[config.mk]
export PLATFORM = ihp-sg13g2
export DESIGN_NAME = burst_arbiter
export DESIGN_NICKNAME = d
export VERILOG_FILES = /design/src/rtl/burst_arbiter.sv
export SDC_FILE = /design/constraint.sdc
export NUM_CORES = 1
export LEC_CHECK = 0
export CAP_MARGIN = 5
export CORE_AREA = 17 17 80 83
export CTS_BUF_LIST = sg13g2_buf_4 sg13g2_buf_8
export CTS_CLUSTER_SIZE = 8
export DETAILED_ROUTE_END_ITERATION = 7
export DIE_AREA = 0 0 97 100
export DONT_BUFFER_PORTS = 1
export GPL_TIMING_DRIVEN = 0
export MAX_ROUTING_LAYER = Metal4
export SETUP_SLACK_MARGIN = 0.3
export SYNTH_ARGS = -nofsm -noshare
export SYNTH_HDL_FRONTEND = slang
export SYNTH_SLANG_ARGS = --single-unit
export TNS_END_PERCENT = 1
[constraint.sdc]
create_clock -name clk_i -period 1.85 [get_ports clk_i]
set_input_delay 0.0925 -clock clk_i [delete_from_list [all_inputs] [get_ports clk_i]]
set_output_delay 0.0925 -clock clk_i [all_outputs]
set_load 0.1 [all_outputs]
[src/rtl/burst_arbiter.sv]
// Round-robin arbiter that hands the shared burst queue/serializer path to one bank requester for BL/2 cycles.
// Define BURST_ARB_TAT_EN to build the TURN state and insert TAT idle cycles on read/write direction changes.
module burst_arbiter #(
    parameter int NREQ = 4,
    parameter int BL   = 8,
    parameter int TAT  = 2
) (
    input  logic                    clk_i,
    input  logic                    rst_i,
    input  logic [NREQ-1:0]         req_i,
    input  logic [NREQ-1:0]         req_wr_i,
    output logic [NREQ-1:0]         gnt_o,
    output logic [$clog2(NREQ)-1:0] gnt_id_o,
    output logic                    q_valid_o,
    output logic                    busy_o,
    output logic                    burst_last_o
);

    localparam int IW    = $clog2(NREQ);
    localparam int BEATS = BL / 2;
    localparam int CW    = (BEATS > 1) ? $clog2(BEATS) : 1;
    localparam logic [CW-1:0] CNT_LAST = CW'(BEATS - 1);

    typedef enum logic [1:0] {
        IDLE  = 2'd0,
        BURST = 2'd1
`ifdef BURST_ARB_TAT_EN
        ,TURN = 2'd2
`endif
    } state_t;

    state_t        state_q, state_d;
    logic [IW-1:0] ptr_q, ptr_d;
    logic [IW-1:0] win_q, win_d;
    logic [CW-1:0] cnt_q, cnt_d;

`ifdef BURST_ARB_TAT_EN
    localparam int TW = (TAT > 1) ? $clog2(TAT) : 1;
    localparam logic [TW-1:0] TCNT_LAST = TW'(TAT - 1);

    logic          win_dir_q, win_dir_d;
    logic          last_dir_q, last_dir_d;
    logic [TW-1:0] tcnt_q, tcnt_d;
    logic          ref_dir;
`else
    logic          unused_cfg;

    assign unused_cfg = (^req_wr_i) ^ (TAT > 0);
`endif

    logic          found;
    logic [IW-1:0] pick;
    logic [IW:0]   cand;
    logic          launch;

    // Round-robin search starting one past the last winner, wrapping at NREQ.
    always_comb begin
        found = 1'b0;
        pick  = '0;
        cand  = '0;
        for (int i = 0; i < NREQ; i++) begin
            cand = {1'b0, ptr_q} + (IW+1)'(i + 1);
            if (cand >= (IW+1)'(NREQ)) begin
                cand = cand - (IW+1)'(NREQ);
            end
            if (!found && req_i[cand[IW-1:0]]) begin
                found = 1'b1;
                pick  = cand[IW-1:0];
            end
        end
    end

    // A new winner is taken from IDLE or on the final beat of a burst, so bursts chain without a gap.
    assign launch = found && ((state_q == IDLE) ||
                              ((state_q == BURST) && (cnt_q == CNT_LAST)));

`ifdef BURST_ARB_TAT_EN
    // At a burst boundary the outgoing burst's direction is the one that counts.
    assign ref_dir = (state_q == BURST) ? win_dir_q : last_dir_q;
`endif

    always_comb begin
        state_d = state_q;
        ptr_d   = ptr_q;
        win_d   = win_q;
        cnt_d   = cnt_q;
`ifdef BURST_ARB_TAT_EN
        win_dir_d  = win_dir_q;
        last_dir_d = last_dir_q;
        tcnt_d     = tcnt_q;
`endif
        unique case (state_q)
            IDLE: begin
            end
            BURST: begin
                if (cnt_q == CNT_LAST) begin
                    cnt_d   = '0;
                    state_d = IDLE;
`ifdef BURST_ARB_TAT_EN
                    last_dir_d = win_dir_q;
`endif
                end else begin
                    cnt_d = cnt_q + 1'b1;
                end
            end
`ifdef BURST_ARB_TAT_EN
            TURN: begin
                if (tcnt_q == TCNT_LAST) begin
                    state_d = BURST;
                    ptr_d   = win_q;
                    cnt_d   = '0;
                end else begin
                    tcnt_d = tcnt_q + 1'b1;
                end
            end
`endif
            default: begin
                state_d = IDLE;
            end
        endcase

        if (launch) begin
            win_d   = pick;
            cnt_d   = '0;
            state_d = BURST;
            ptr_d   = pick;
`ifdef BURST_ARB_TAT_EN
            win_dir_d = req_wr_i[pick];
            // The winner is committed now; ptr moves only once its grant actually starts.
            if (req_wr_i[pick] != ref_dir) begin
                state_d = TURN;
                ptr_d   = ptr_q;
                tcnt_d  = '0;
            end
`endif
        end
    end

    always_ff @(posedge clk_i) begin
        if (rst_i) begin
            state_q <= IDLE;
            ptr_q   <= IW'(NREQ - 1);
            win_q   <= '0;
            cnt_q   <= '0;
`ifdef BURST_ARB_TAT_EN
            win_dir_q  <= 1'b0;
            last_dir_q <= 1'b0;
            tcnt_q     <= '0;
`endif
        end else begin
            state_q <= state_d;
            ptr_q   <= ptr_d;
            win_q   <= win_d;
            cnt_q   <= cnt_d;
`ifdef BURST_ARB_TAT_EN
            win_dir_q  <= win_dir_d;
            last_dir_q <= last_dir_d;
            tcnt_q     <= tcnt_d;
`endif
        end
    end

    always_comb begin
        gnt_o        = '0;
        gnt_o[win_q] = (state_q == BURST);
    end

    assign gnt_id_o     = win_q;
    assign busy_o       = (state_q != IDLE);
    assign q_valid_o    = (state_q == BURST) && (cnt_q == '0);
    assign burst_last_o = (state_q == BURST) && (cnt_q == CNT_LAST);

endmodule

==> summary.txt, run 1 <==
Global route
  • Initial antenna violation count: 0
  • Vias in the first global route: ~430
  • Largest net degree at the start of global routing: 8
  • First-pass GRT wire length: 2470 µm
  • Metal2 GRT Util: 6.29%
  • Metal4 Use GR: 0%
  • GR Util Metal3: about 4.1%
  • GRT overflow: 0
  • Most used routing layer: Metal2
  • Global Route Usage Sum: ~3.6%

Power
  • Clock group share of total power: ~24%
  • Cell Int Power: a little under 300 µW
  • Sequential share of power: about 60%
  • Peak supply drop: roughly 0.8 mV
  • Comb power frac: between 10% and 20%
  • P_sw: approximately 110 µW
  • Pleak: between 0.15 and 0.2 µW
  • Power Dens Cells: between 400 and 500 nW/µm²
  • Sw frac: a little over a quarter

Final layout
  • Fraction of layout cells with a size suffix above 1: 17.6%
  • Syn-to-layout area delta: 15.8%
  • Finished Layout Cells: between 60 and 70
  • Ant. Diodes: 0
  • Final net count: between 70 and 80
  • Core Util, Final: between 20% and 30%
  • Commonest non-fill, non-tap cell in the layout: a21oi_1
  • Final Instance Area: approximately 950 µm²
  • Most frequent cells in the layout: a21oi_1 (8), tiehi (7), dfrbpq_1 (6)

Die
  • Row cnt: 16
  • Die footprint: ~9700 µm²
  • Io pins: 19
  • Die Y: ~100 µm
  • Initial Util: a little over a fifth
  • Tap cells: 0
  • Width of the die: between 90 and 100 µm
  • CORE AREA: between 3000 and 4000 µm²

Detailed routing
  • Post-route ant nets: 0
  • Routed wire length per instance: around 23 µm
  • Wire length on Metal4: 2 µm
  • Metal2 WL: about 760 µm
  • Via-per-instance ratio: 5.85
  • Metal3 WL: between 700 and 800 µm
  • # DRC: 0
  • Routed WL: between 1500 and 2000 µm
  • DR vias: 398
  • First-pass detailed-route iteration total: 4
  • Initial DRC count: 73

Critical path
  • Worst Setup End Kind: primary output
  • Critical path type: reg -> out
  • Data arrival time of the worst path: roughly 1.4 ns
  • CP startpoint kind: flip-flop
  • Critical Path Fanout Max: 5
  • Crit path required time: approximately 1.8 ns

Yosys
  • Synth cell types: 20
  • Register bit total from synthesis: 7
  • Leading area contributor after synthesis: dfrbpq_1
  • Synthesized area: between 800 and 900 µm²
  • Mean Syn Cell Area: approximately 14 µm²
  • Synth top area cells: dfrbpq_1 (42%), a21oi_1 (8.9%), nor3_2 (6.0%)
  • Top cell type's share of synthesized area: between 40% and 50%
  • Post-Synthesis Cells: 57
  • YS warnings: 1
  • Register area share after synthesis: around two fifths

STA
  • Max-fanout violation count: 0
  • Slew Limit Fails: 0
  • Worst-margin pin slew: approximately 0.67 ns
  • Worst clock skew: 0.00246 ns
  • Unrepaired setup endpoints after global routing: no
  • Crit path time final: 1.46 ns
  • Fin Hold WS: ~0.039 ns
  • Setup slack after layout: approximately 0.4 ns
  • Final period util: 78.8%
  • Final setup fails: 0
  • FMAX: around 690 MHz
  • Slew HR: about three quarters
  • Final Hold Viols: 0

CTS
  • Root buffer cell: buf_4
  • CTS buffer count: 3
  • Clock Latency Late Sink: approximately 0.16 ns
  • Clk slew on worst S/H paths: 0.03 ns
  • Post-CTS setup buffer count: 0
  • Clock sink total: 7
  • CTS tree: done
  • Deepest clock path buffer count: 2
  • H-Tree Depth: 1

Placement
  • Dpl cell area: 860 µm²
  • Place WS: about 0.057 ns
  • Port buffer count: 0
  • Placed cell count: 63
  • Routability cong.: roughly 0.62
  • Detailed Place HPWL: 1220 µm

Hold path
  • Worst min path class: in -> reg

Outcome
  • Status: complete, no violations

Run
  • Max-cap check violation count: 0
## Yosys cell counts
library cell,number
nand2_1,5
nand2_2,1
or2_2,1
nor2_1,4
inv_1,4
a21oi_1,8
nand3_1,1
dfrbpq_1,7
o21ai_1,4
or2_1,1
nand4_1,1
nor3_2,3
nand2b_1,4
and2_1,1
tiehi,1
nor3_1,3
nand3b_1,2
and3_1,3
a21o_1,2
nor2b_1,1
## power by group through the flow
stage	sequential (µW)	combinational, µW	clock, µW
final	242	60.0	97.0
after global routing	244	65.6	108
after global placement	242	55.6	0
after detailed placement	243	56.1	0
after floorplan	239	51.5	0
after CTS	241	58.8	99.4
## metal layers
metal   up-vias  share of wire (%)
Metal2      179                 49
Metal1      217                  -
Metal5        -                  0
Metal4        0               0.13
Metal3        2                 51
## state kept, by name (all words and copies together), names as in the netlist
register  count
gnt_id_o      2
cnt_q         2
state_q       1
ptr_q         2
## path summary, 6_finish.rpt
kind	endpoint	slack (ns)	from	cells past startpoint
max	gnt_o[1]	0.39	gnt_id_o[0]	2
min	ptr_q[1]	0.04	rst_i	2
max reg2reg	gnt_id_o[1]	0.74	state_q[0]	5
min reg2reg	cnt_q[1]	0.34	cnt_q[1]	2
## worst max-delay path, stage by stage, from the launching register on
cell      delay, ns
dfrbpq_1       0.51
inv_1          0.14
nor3_2         0.55
## stage by stage
step                      TNS, ns  power, µW
after floorplan                 0        291
after global placement          0        298
after detailed placement        0        299
after CTS                  -0.245        400
after global routing            0        418
final                           0        399
## what timing repair did
action / in CTS / in global routing
hold buffers: 1 / 0
pin swaps: 0 / 2
setup endpoints to repair: 3 / 2
resized for setup: 1 / 3
hold endpoints to repair: 5 / 0
## final cells by class
cell class,count,area [µm²]
Clock buffer,3,43.5
Clock inverter,1,5.44
Fill cell,272,2830
Inverter,4,21.8
Multi-Input combinational cell,45,463
Sequential cell,7,345
Tie cell,7,50.8
Timing Repair Buffer,1,16.3
## kinds of logic (layout without fill, tap and decap cells)
logic type,after synthesis,after routing,share of synthesized area [%]
buffers and inverters,4,9,2.67
and+or+nand+nor,31,31,38.0
AOI/OAI and AO/OA,14,14,16.4
DFF,7,7,42.0
other,1,7,0.889
No activity file was read; power rests on OpenSTA's default activity.
==> run 2: changes to the inputs <==
- clock period: 1.85 -> 1.3 ns (I/O delays scaled with it)
==> summary.txt, run 2 (synthesized netlist as in run 1, its figures left out) <==
Power
  • P_sw: 153 µW (+45%)
  • Power Dens Cells: 593 nW/µm² (+40%)
  • Pleak: 0.178 µW (+0.56%)
  • Sequential share of power: 60.6% (about the same)
  • Cell Int Power: 420 µW (+43%)
  • Clock group share of total power: 24.2% (about the same)
  • Total power: 573 µW (+44%)
  • Peak supply drop: 1.43 mV (+73%)
  • Comb power frac: 15.2% (+0.2 points)
  • Sw frac: 26.7% (+0.18 points)

CTS
  • Deepest clock path buffer count: 2 (unchanged)
  • Clock Latency Late Sink: 0.16 ns (about the same)
  • Root buffer cell: buf_4
  • H-Tree Depth: 1 (unchanged)
  • Clock sink total: 7 (unchanged)
  • CTS tree: done
  • CTS buffer count: 3 (unchanged)
  • Clk slew on worst S/H paths: 0.03 ns (about the same)

Run
  • Max-cap check violation count: 0 (unchanged)

STA
  • Slew HR: 73.4% (+0.26 points)
  • Max-fanout violation count: 0 (unchanged)
  • Worst clock skew: 0.000665 ns (-0.00179 ns)
  • Slew Limit Fails: 0 (unchanged)
  • Final Hold Viols: 0 (unchanged)
  • Worst-margin pin slew: 0.667 ns (-0.00653 ns)
  • FMAX: 842 MHz
  • Fin Setup TNS: 0 ns (unchanged)
  • Final period util: 91.3%
  • Final setup fails: 0 (unchanged)
  • Crit path time final: about 1.2 ns
  • Unrepaired setup endpoints after global routing: yes

Critical path
  • Crit path required time: 1.24 ns (-0.52 ns)
  • Critical Path Start: gnt_id_o[0]
  • Worst Setup End Kind: primary output
  • Critical path type: reg -> out
  • R2r startpoint: state_q[0]
  • Critical Path Fanout Max: 5 (unchanged)
  • CP startpoint kind: flip-flop
  • Data arrival time of the worst path: 1.12 ns (-0.25 ns)

Die
  • Die Y: 100 µm (unchanged)
  • Io pins: 19 (unchanged)
  • Width of the die: 97 µm (unchanged)
  • Initial Util: 21.6% (unchanged)
  • Tap cells: 0 (unchanged)
  • CORE AREA: 3770 µm² (unchanged)
  • Row cnt: 16 (unchanged)
  • Die footprint: 9700 µm² (unchanged)

Placement
  • Port buffer count: 0 (unchanged)
  • Dpl cell area: 885 µm² (+3.0%)
  • Placed cell count: 63 (unchanged)
  • Routability cong.: 0.638 (+3.0%)
  • Detailed Place HPWL: 1240 µm (+2.0%)

Detailed routing
  • Routed WL: 1520 µm (-1.7%)
  • # DRC: 0 (unchanged)
  • First-pass detailed-route iteration total: 4 (unchanged)
  • Routed wire length per instance: 22.0 µm (-3.1%)
  • Via-per-instance ratio: 5.80 (-0.95%)
  • DR vias: 400 (+0.50%)
  • Initial DRC count: 64 (-12%)
  • Post-route ant nets: 0 (unchanged)

Global route
  • Largest net degree at the start of global routing: 8 (unchanged)
  • Vias in the first global route: 429 (+0.47%)
  • First-pass GRT wire length: 2580 µm (+4.4%)
  • Initial antenna violation count: 0 (unchanged)
  • GRT overflow: 0 (unchanged)
  • Global Route Usage Sum: 3.74% (+0.19 points)

Final layout
  • Ant. Diodes: 0 (unchanged)
  • Final Instance Area: 967 µm² (+2.3%)
  • Final net count: 80 (+1.3%)
  • Finished Layout Cells: 69 (+1.5%)
  • Fraction of layout cells with a size suffix above 1: 23.2% (+5.5 points)
  • Syn-to-layout area delta: 18.4%
  • Most frequent cells in the layout: a21oi_1 (8), tiehi (7), nor3_2 (5), nand2_1 (5)
  • Commonest non-fill, non-tap cell in the layout: a21oi_1

Outcome
  • Status: complete, no violations

Hold path
  • HP Start: rst_i
  • Worst min path class: in -> reg
run 2: what timing repair did:
| action | CTS | global route |
|---|---|---|
| endpoints found under the hold margin | 5 | 0 |
| resized for setup | 2 | 1 |
| endpoints found under the setup margin | 7 | 10 |
| pin swaps | 1 | 1 |
| cloned | 0 | 0 |
| hold buffers | 1 | 0 |
| setup buffers | 1 | 0 |
run 2: power by group through the flow:
stage	logic, µW	registers, µW	clock network (µW)
3_3_place_gp	81.3	348	0
4_1_cts	86.6	347	141
2_1_floorplan	75.4	344	0
5_1_grt	95.4	350	156
3_5_place_dp	82.4	349	0
6_report	86.9	347	139
run 2: final timing paths:
kind | endpoint | slack (ns) | depth (start not counted)
worst max register to register | gnt_id_o[1] | 0.22 | 6
worst min register to register | cnt_q[1] | 0.34 | 2
worst max-delay path | gnt_o[1] | 0.11 | 2
worst min-delay path | ptr_q[1] | 0.01 | 2
run 2: through the flow:
stage	util (%)	worst slack, ns	hold slack [ns]
2_1_floorplan	-	0.290	0.118
3_3_place_gp	23.5	0.249	0.124
3_5_place_dp	23.5	0.228	0.127
4_1_cts	25.5	0.0901	0.00832
5_1_grt	25.6	0.0597	0.00641
6_report	25.6	0.113	0.0129
run 2: routing by layer:
metal	vias to the layer above	track usage [%]	routed length, µm
Metal1	220	-	-
Metal2	178	6.23	703
Metal3	2	4.63	806
Metal4	0	0	6
Metal5	-	-	0
run 2: final cells by class:
class | count | area [µm²]
clock buffers | 3 | 43.5
clock inverters | 1 | 5.44
fillers | 267 | 2810
inverters | 4 | 32.7
multi-input cells | 45 | 463
flip-flops and latches | 7 | 348
tie cells | 7 | 50.8
repair buffers | 2 | 23.6
run 2: worst max-delay path, cell delays in order (launching register included):
cell and delay, ns:
dfrbpq_2 0.37, inv_4 0.06, nor3_2 0.53
==> run 3: changes to the inputs <==
- GPL_TIMING_DRIVEN: 0 -> unset
- RECOVER_POWER: unset -> 100
==> summary.txt, run 3 (synthesized netlist as in run 1, its figures left out) <==
Outcome
  • Status: complete, no violations

Global route
  • First-pass GRT wire length: 2560 µm (-0.54%)
  • Metal4 Use GR: 0% (unchanged)
  • Global Route Usage Sum: 3.59% (-0.16 points)
  • Metal2 GRT Util: 6.66% (+0.43 points)
  • Largest net degree at the start of global routing: 8 (unchanged)
  • Initial antenna violation count: 0 (unchanged)
  • Vias in the first global route: 438 (+2.1%)
  • GRT overflow: 0 (unchanged)
  • Most used routing layer: Metal2
  • GR Util Metal3: 3.95% (-0.68 points)

Critical path
  • Worst Setup End Kind: primary output
  • R2r worst-path depth: 5 (-1)
  • Crit path required time: 1.24 ns (about the same)
  • Crit path capture: gnt_o[3]
  • Worst r2r dst: gnt_id_o[1]
  • Critical path type: reg -> out
  • R2r setup slk: 0.33 ns (+0.11 ns)
  • Critical Path Start: gnt_id_o[1]
  • Data arrival time of the worst path: 1.05 ns (-0.07 ns)
  • R2r startpoint: state_q[0]
  • Critical Path Fanout Max: 6 (+1)
  • CP startpoint kind: flip-flop

Power
  • Peak supply drop: 1.78 mV (+25%)
  • P_sw: 152 µW (-0.90%)
  • Sw frac: 26.5% (-0.21 points)
  • Comb power frac: 16.7% (+1.5 points)
  • Pleak: 0.173 µW (-2.4%)
  • Power Dens Cells: 574 nW/µm² (-3.2%)
  • Cell Int Power: 421 µW (+0.18%)
  • Sequential share of power: 59.1% (-1.5 points)
  • Clock group share of total power: 24.2% (about the same)

STA
  • Max-fanout violation count: 0 (unchanged)
  • Worst-margin pin slew: 0.422 ns (-0.245 ns)
  • Fin Hold WS: 0.0109 ns (-0.00199 ns)
  • Final setup fails: 0 (unchanged)
  • Slew HR: 83.2% (+9.8 points)
  • Unrepaired setup endpoints after global routing: yes
  • Final period util: 86.1% (-5.2 points)
  • Fin Setup TNS: 0 ns (unchanged)
  • Final Hold Viols: 0 (unchanged)
  • Worst clock skew: 0.00161 ns (+0.000940 ns)
  • Crit path time final: 1.12 ns (-0.0681 ns)
  • Slew Limit Fails: 0 (unchanged)
  • FMAX: 893 MHz (+6.1%)

Run
  • Max-cap check violation count: 0 (unchanged)

Hold path
  • HP Start: rst_i
  • Worst min path class: in -> reg

Placement
  • Port buffer count: 0 (unchanged)
  • Routability cong.: 0.629 (-1.4%)
  • Placed cell count: 70 (+11%)
  • Detailed Place HPWL: 1220 µm (-1.4%)

CTS
  • Root buffer cell: buf_4
  • Deepest clock path buffer count: 2 (unchanged)
  • Post-CTS setup buffer count: 0 (-1)
  • CTS buffer count: 3 (unchanged)
  • Clock sink total: 7 (unchanged)
  • CTS tree: done
  • Clock Latency Late Sink: 0.16 ns (about the same)
  • H-Tree Depth: 1 (unchanged)
  • Clk slew on worst S/H paths: 0.03 ns (about the same)

Detailed routing
  • Routed wire length per instance: 20.9 µm (-4.7%)
  • Metal3 WL: 791 µm (-1.9%)
  • Post-route ant nets: 0 (unchanged)
  • First-pass detailed-route iteration total: 3 (-1)
  • Initial DRC count: 22 (-66%)
  • Routed WL: 1570 µm (+3.6%)
  • # DRC: 0 (unchanged)
  • Metal2 WL: 775 µm (+10%)
  • DR vias: 423 (+5.8%)
  • Via-per-instance ratio: 5.64 (-2.7%)
  • Wire length on Metal4: 4 µm (-33%)

Final layout
  • Syn-to-layout area delta: 22.2%
  • Commonest non-fill, non-tap cell in the layout: a21oi_1
  • Most frequent cells in the layout: a21oi_1 (8), tiehi (7)
  • Fraction of layout cells with a size suffix above 1: 17.3% (-5.9 points)
  • Ant. Diodes: 0 (unchanged)
  • Final net count: 86 (+7.5%)
  • Finished Layout Cells: 75 (+8.7%)

Die
  • Initial Util: 21.6% (unchanged)
  • CORE AREA: 3770 µm² (unchanged)
  • Die footprint: 9700 µm² (unchanged)
  • Row cnt: 16 (unchanged)
  • Die Y: 100 µm (unchanged)
  • Width of the die: 97 µm (unchanged)
  • Tap cells: 0 (unchanged)
  • Io pins: 19 (unchanged)
## run 3: layout make-up
type,instances,area (µm²)
fillers,282,2780
multi-input cells,45,454
flip-flops and latches,7,347
repair buffers,8,76.2
tie cells,7,50.8
clock buffers,3,43.5
inverters,4,21.8
clock inverters,1,5.44
## run 3: through the flow
stage	area, µm²	total power, µW	util [%]	worst slack, ns
2_1_floorplan	885	419	-	0.290
6_report	998	573	26.4	0.181
3_5_place_dp	947	437	25.1	0.443
3_3_place_gp	947	435	25.1	0.450
5_1_grt	998	600	26.4	0.138
4_1_cts	1020	583	27.0	0.296
## run 3: worst min path at each step
stage,end,slack (ns),depth (start not counted)
after detailed placement,state_q[0],0.12,1
final,ptr_q[1],0.01,2
after floorplan,gnt_id_o[1],0.12,1
after CTS,ptr_q[1],0.006,2
after global routing,ptr_q[0],0.01,1
after global placement,state_q[0],0.12,1
## run 3: power groups by stage
stage | clock network [µW] | logic (µW) | registers (µW)
after floorplan | 0 | 75.4 | 344
after global placement | 0 | 93.7 | 342
after detailed placement | 0 | 94.7 | 342
after CTS | 144 | 99.2 | 339
after global routing | 155 | 105 | 341
final | 139 | 95.5 | 338
## run 3: critical path, stage by stage (launching register included)
cell and delay (ns):
dfrbpq_2 0.36, and3_1 0.18, buf_1 0.35
## run 3: timing repair
action                     in CTS  in global routing
hold endpoints to repair        5                  0
hold buffers                    1                  0
gates resized for setup         1                  2
cloned                          0                  0
pin swaps                       0                  0
setup endpoints to repair       3                  4
## run 3: per-layer routing
metal   vias to the layer above  share of wire, %
Metal4                        0              0.25
Metal2                      189                49
Metal1                      232                 -
Metal5                        -                 0
Metal3                        2                50
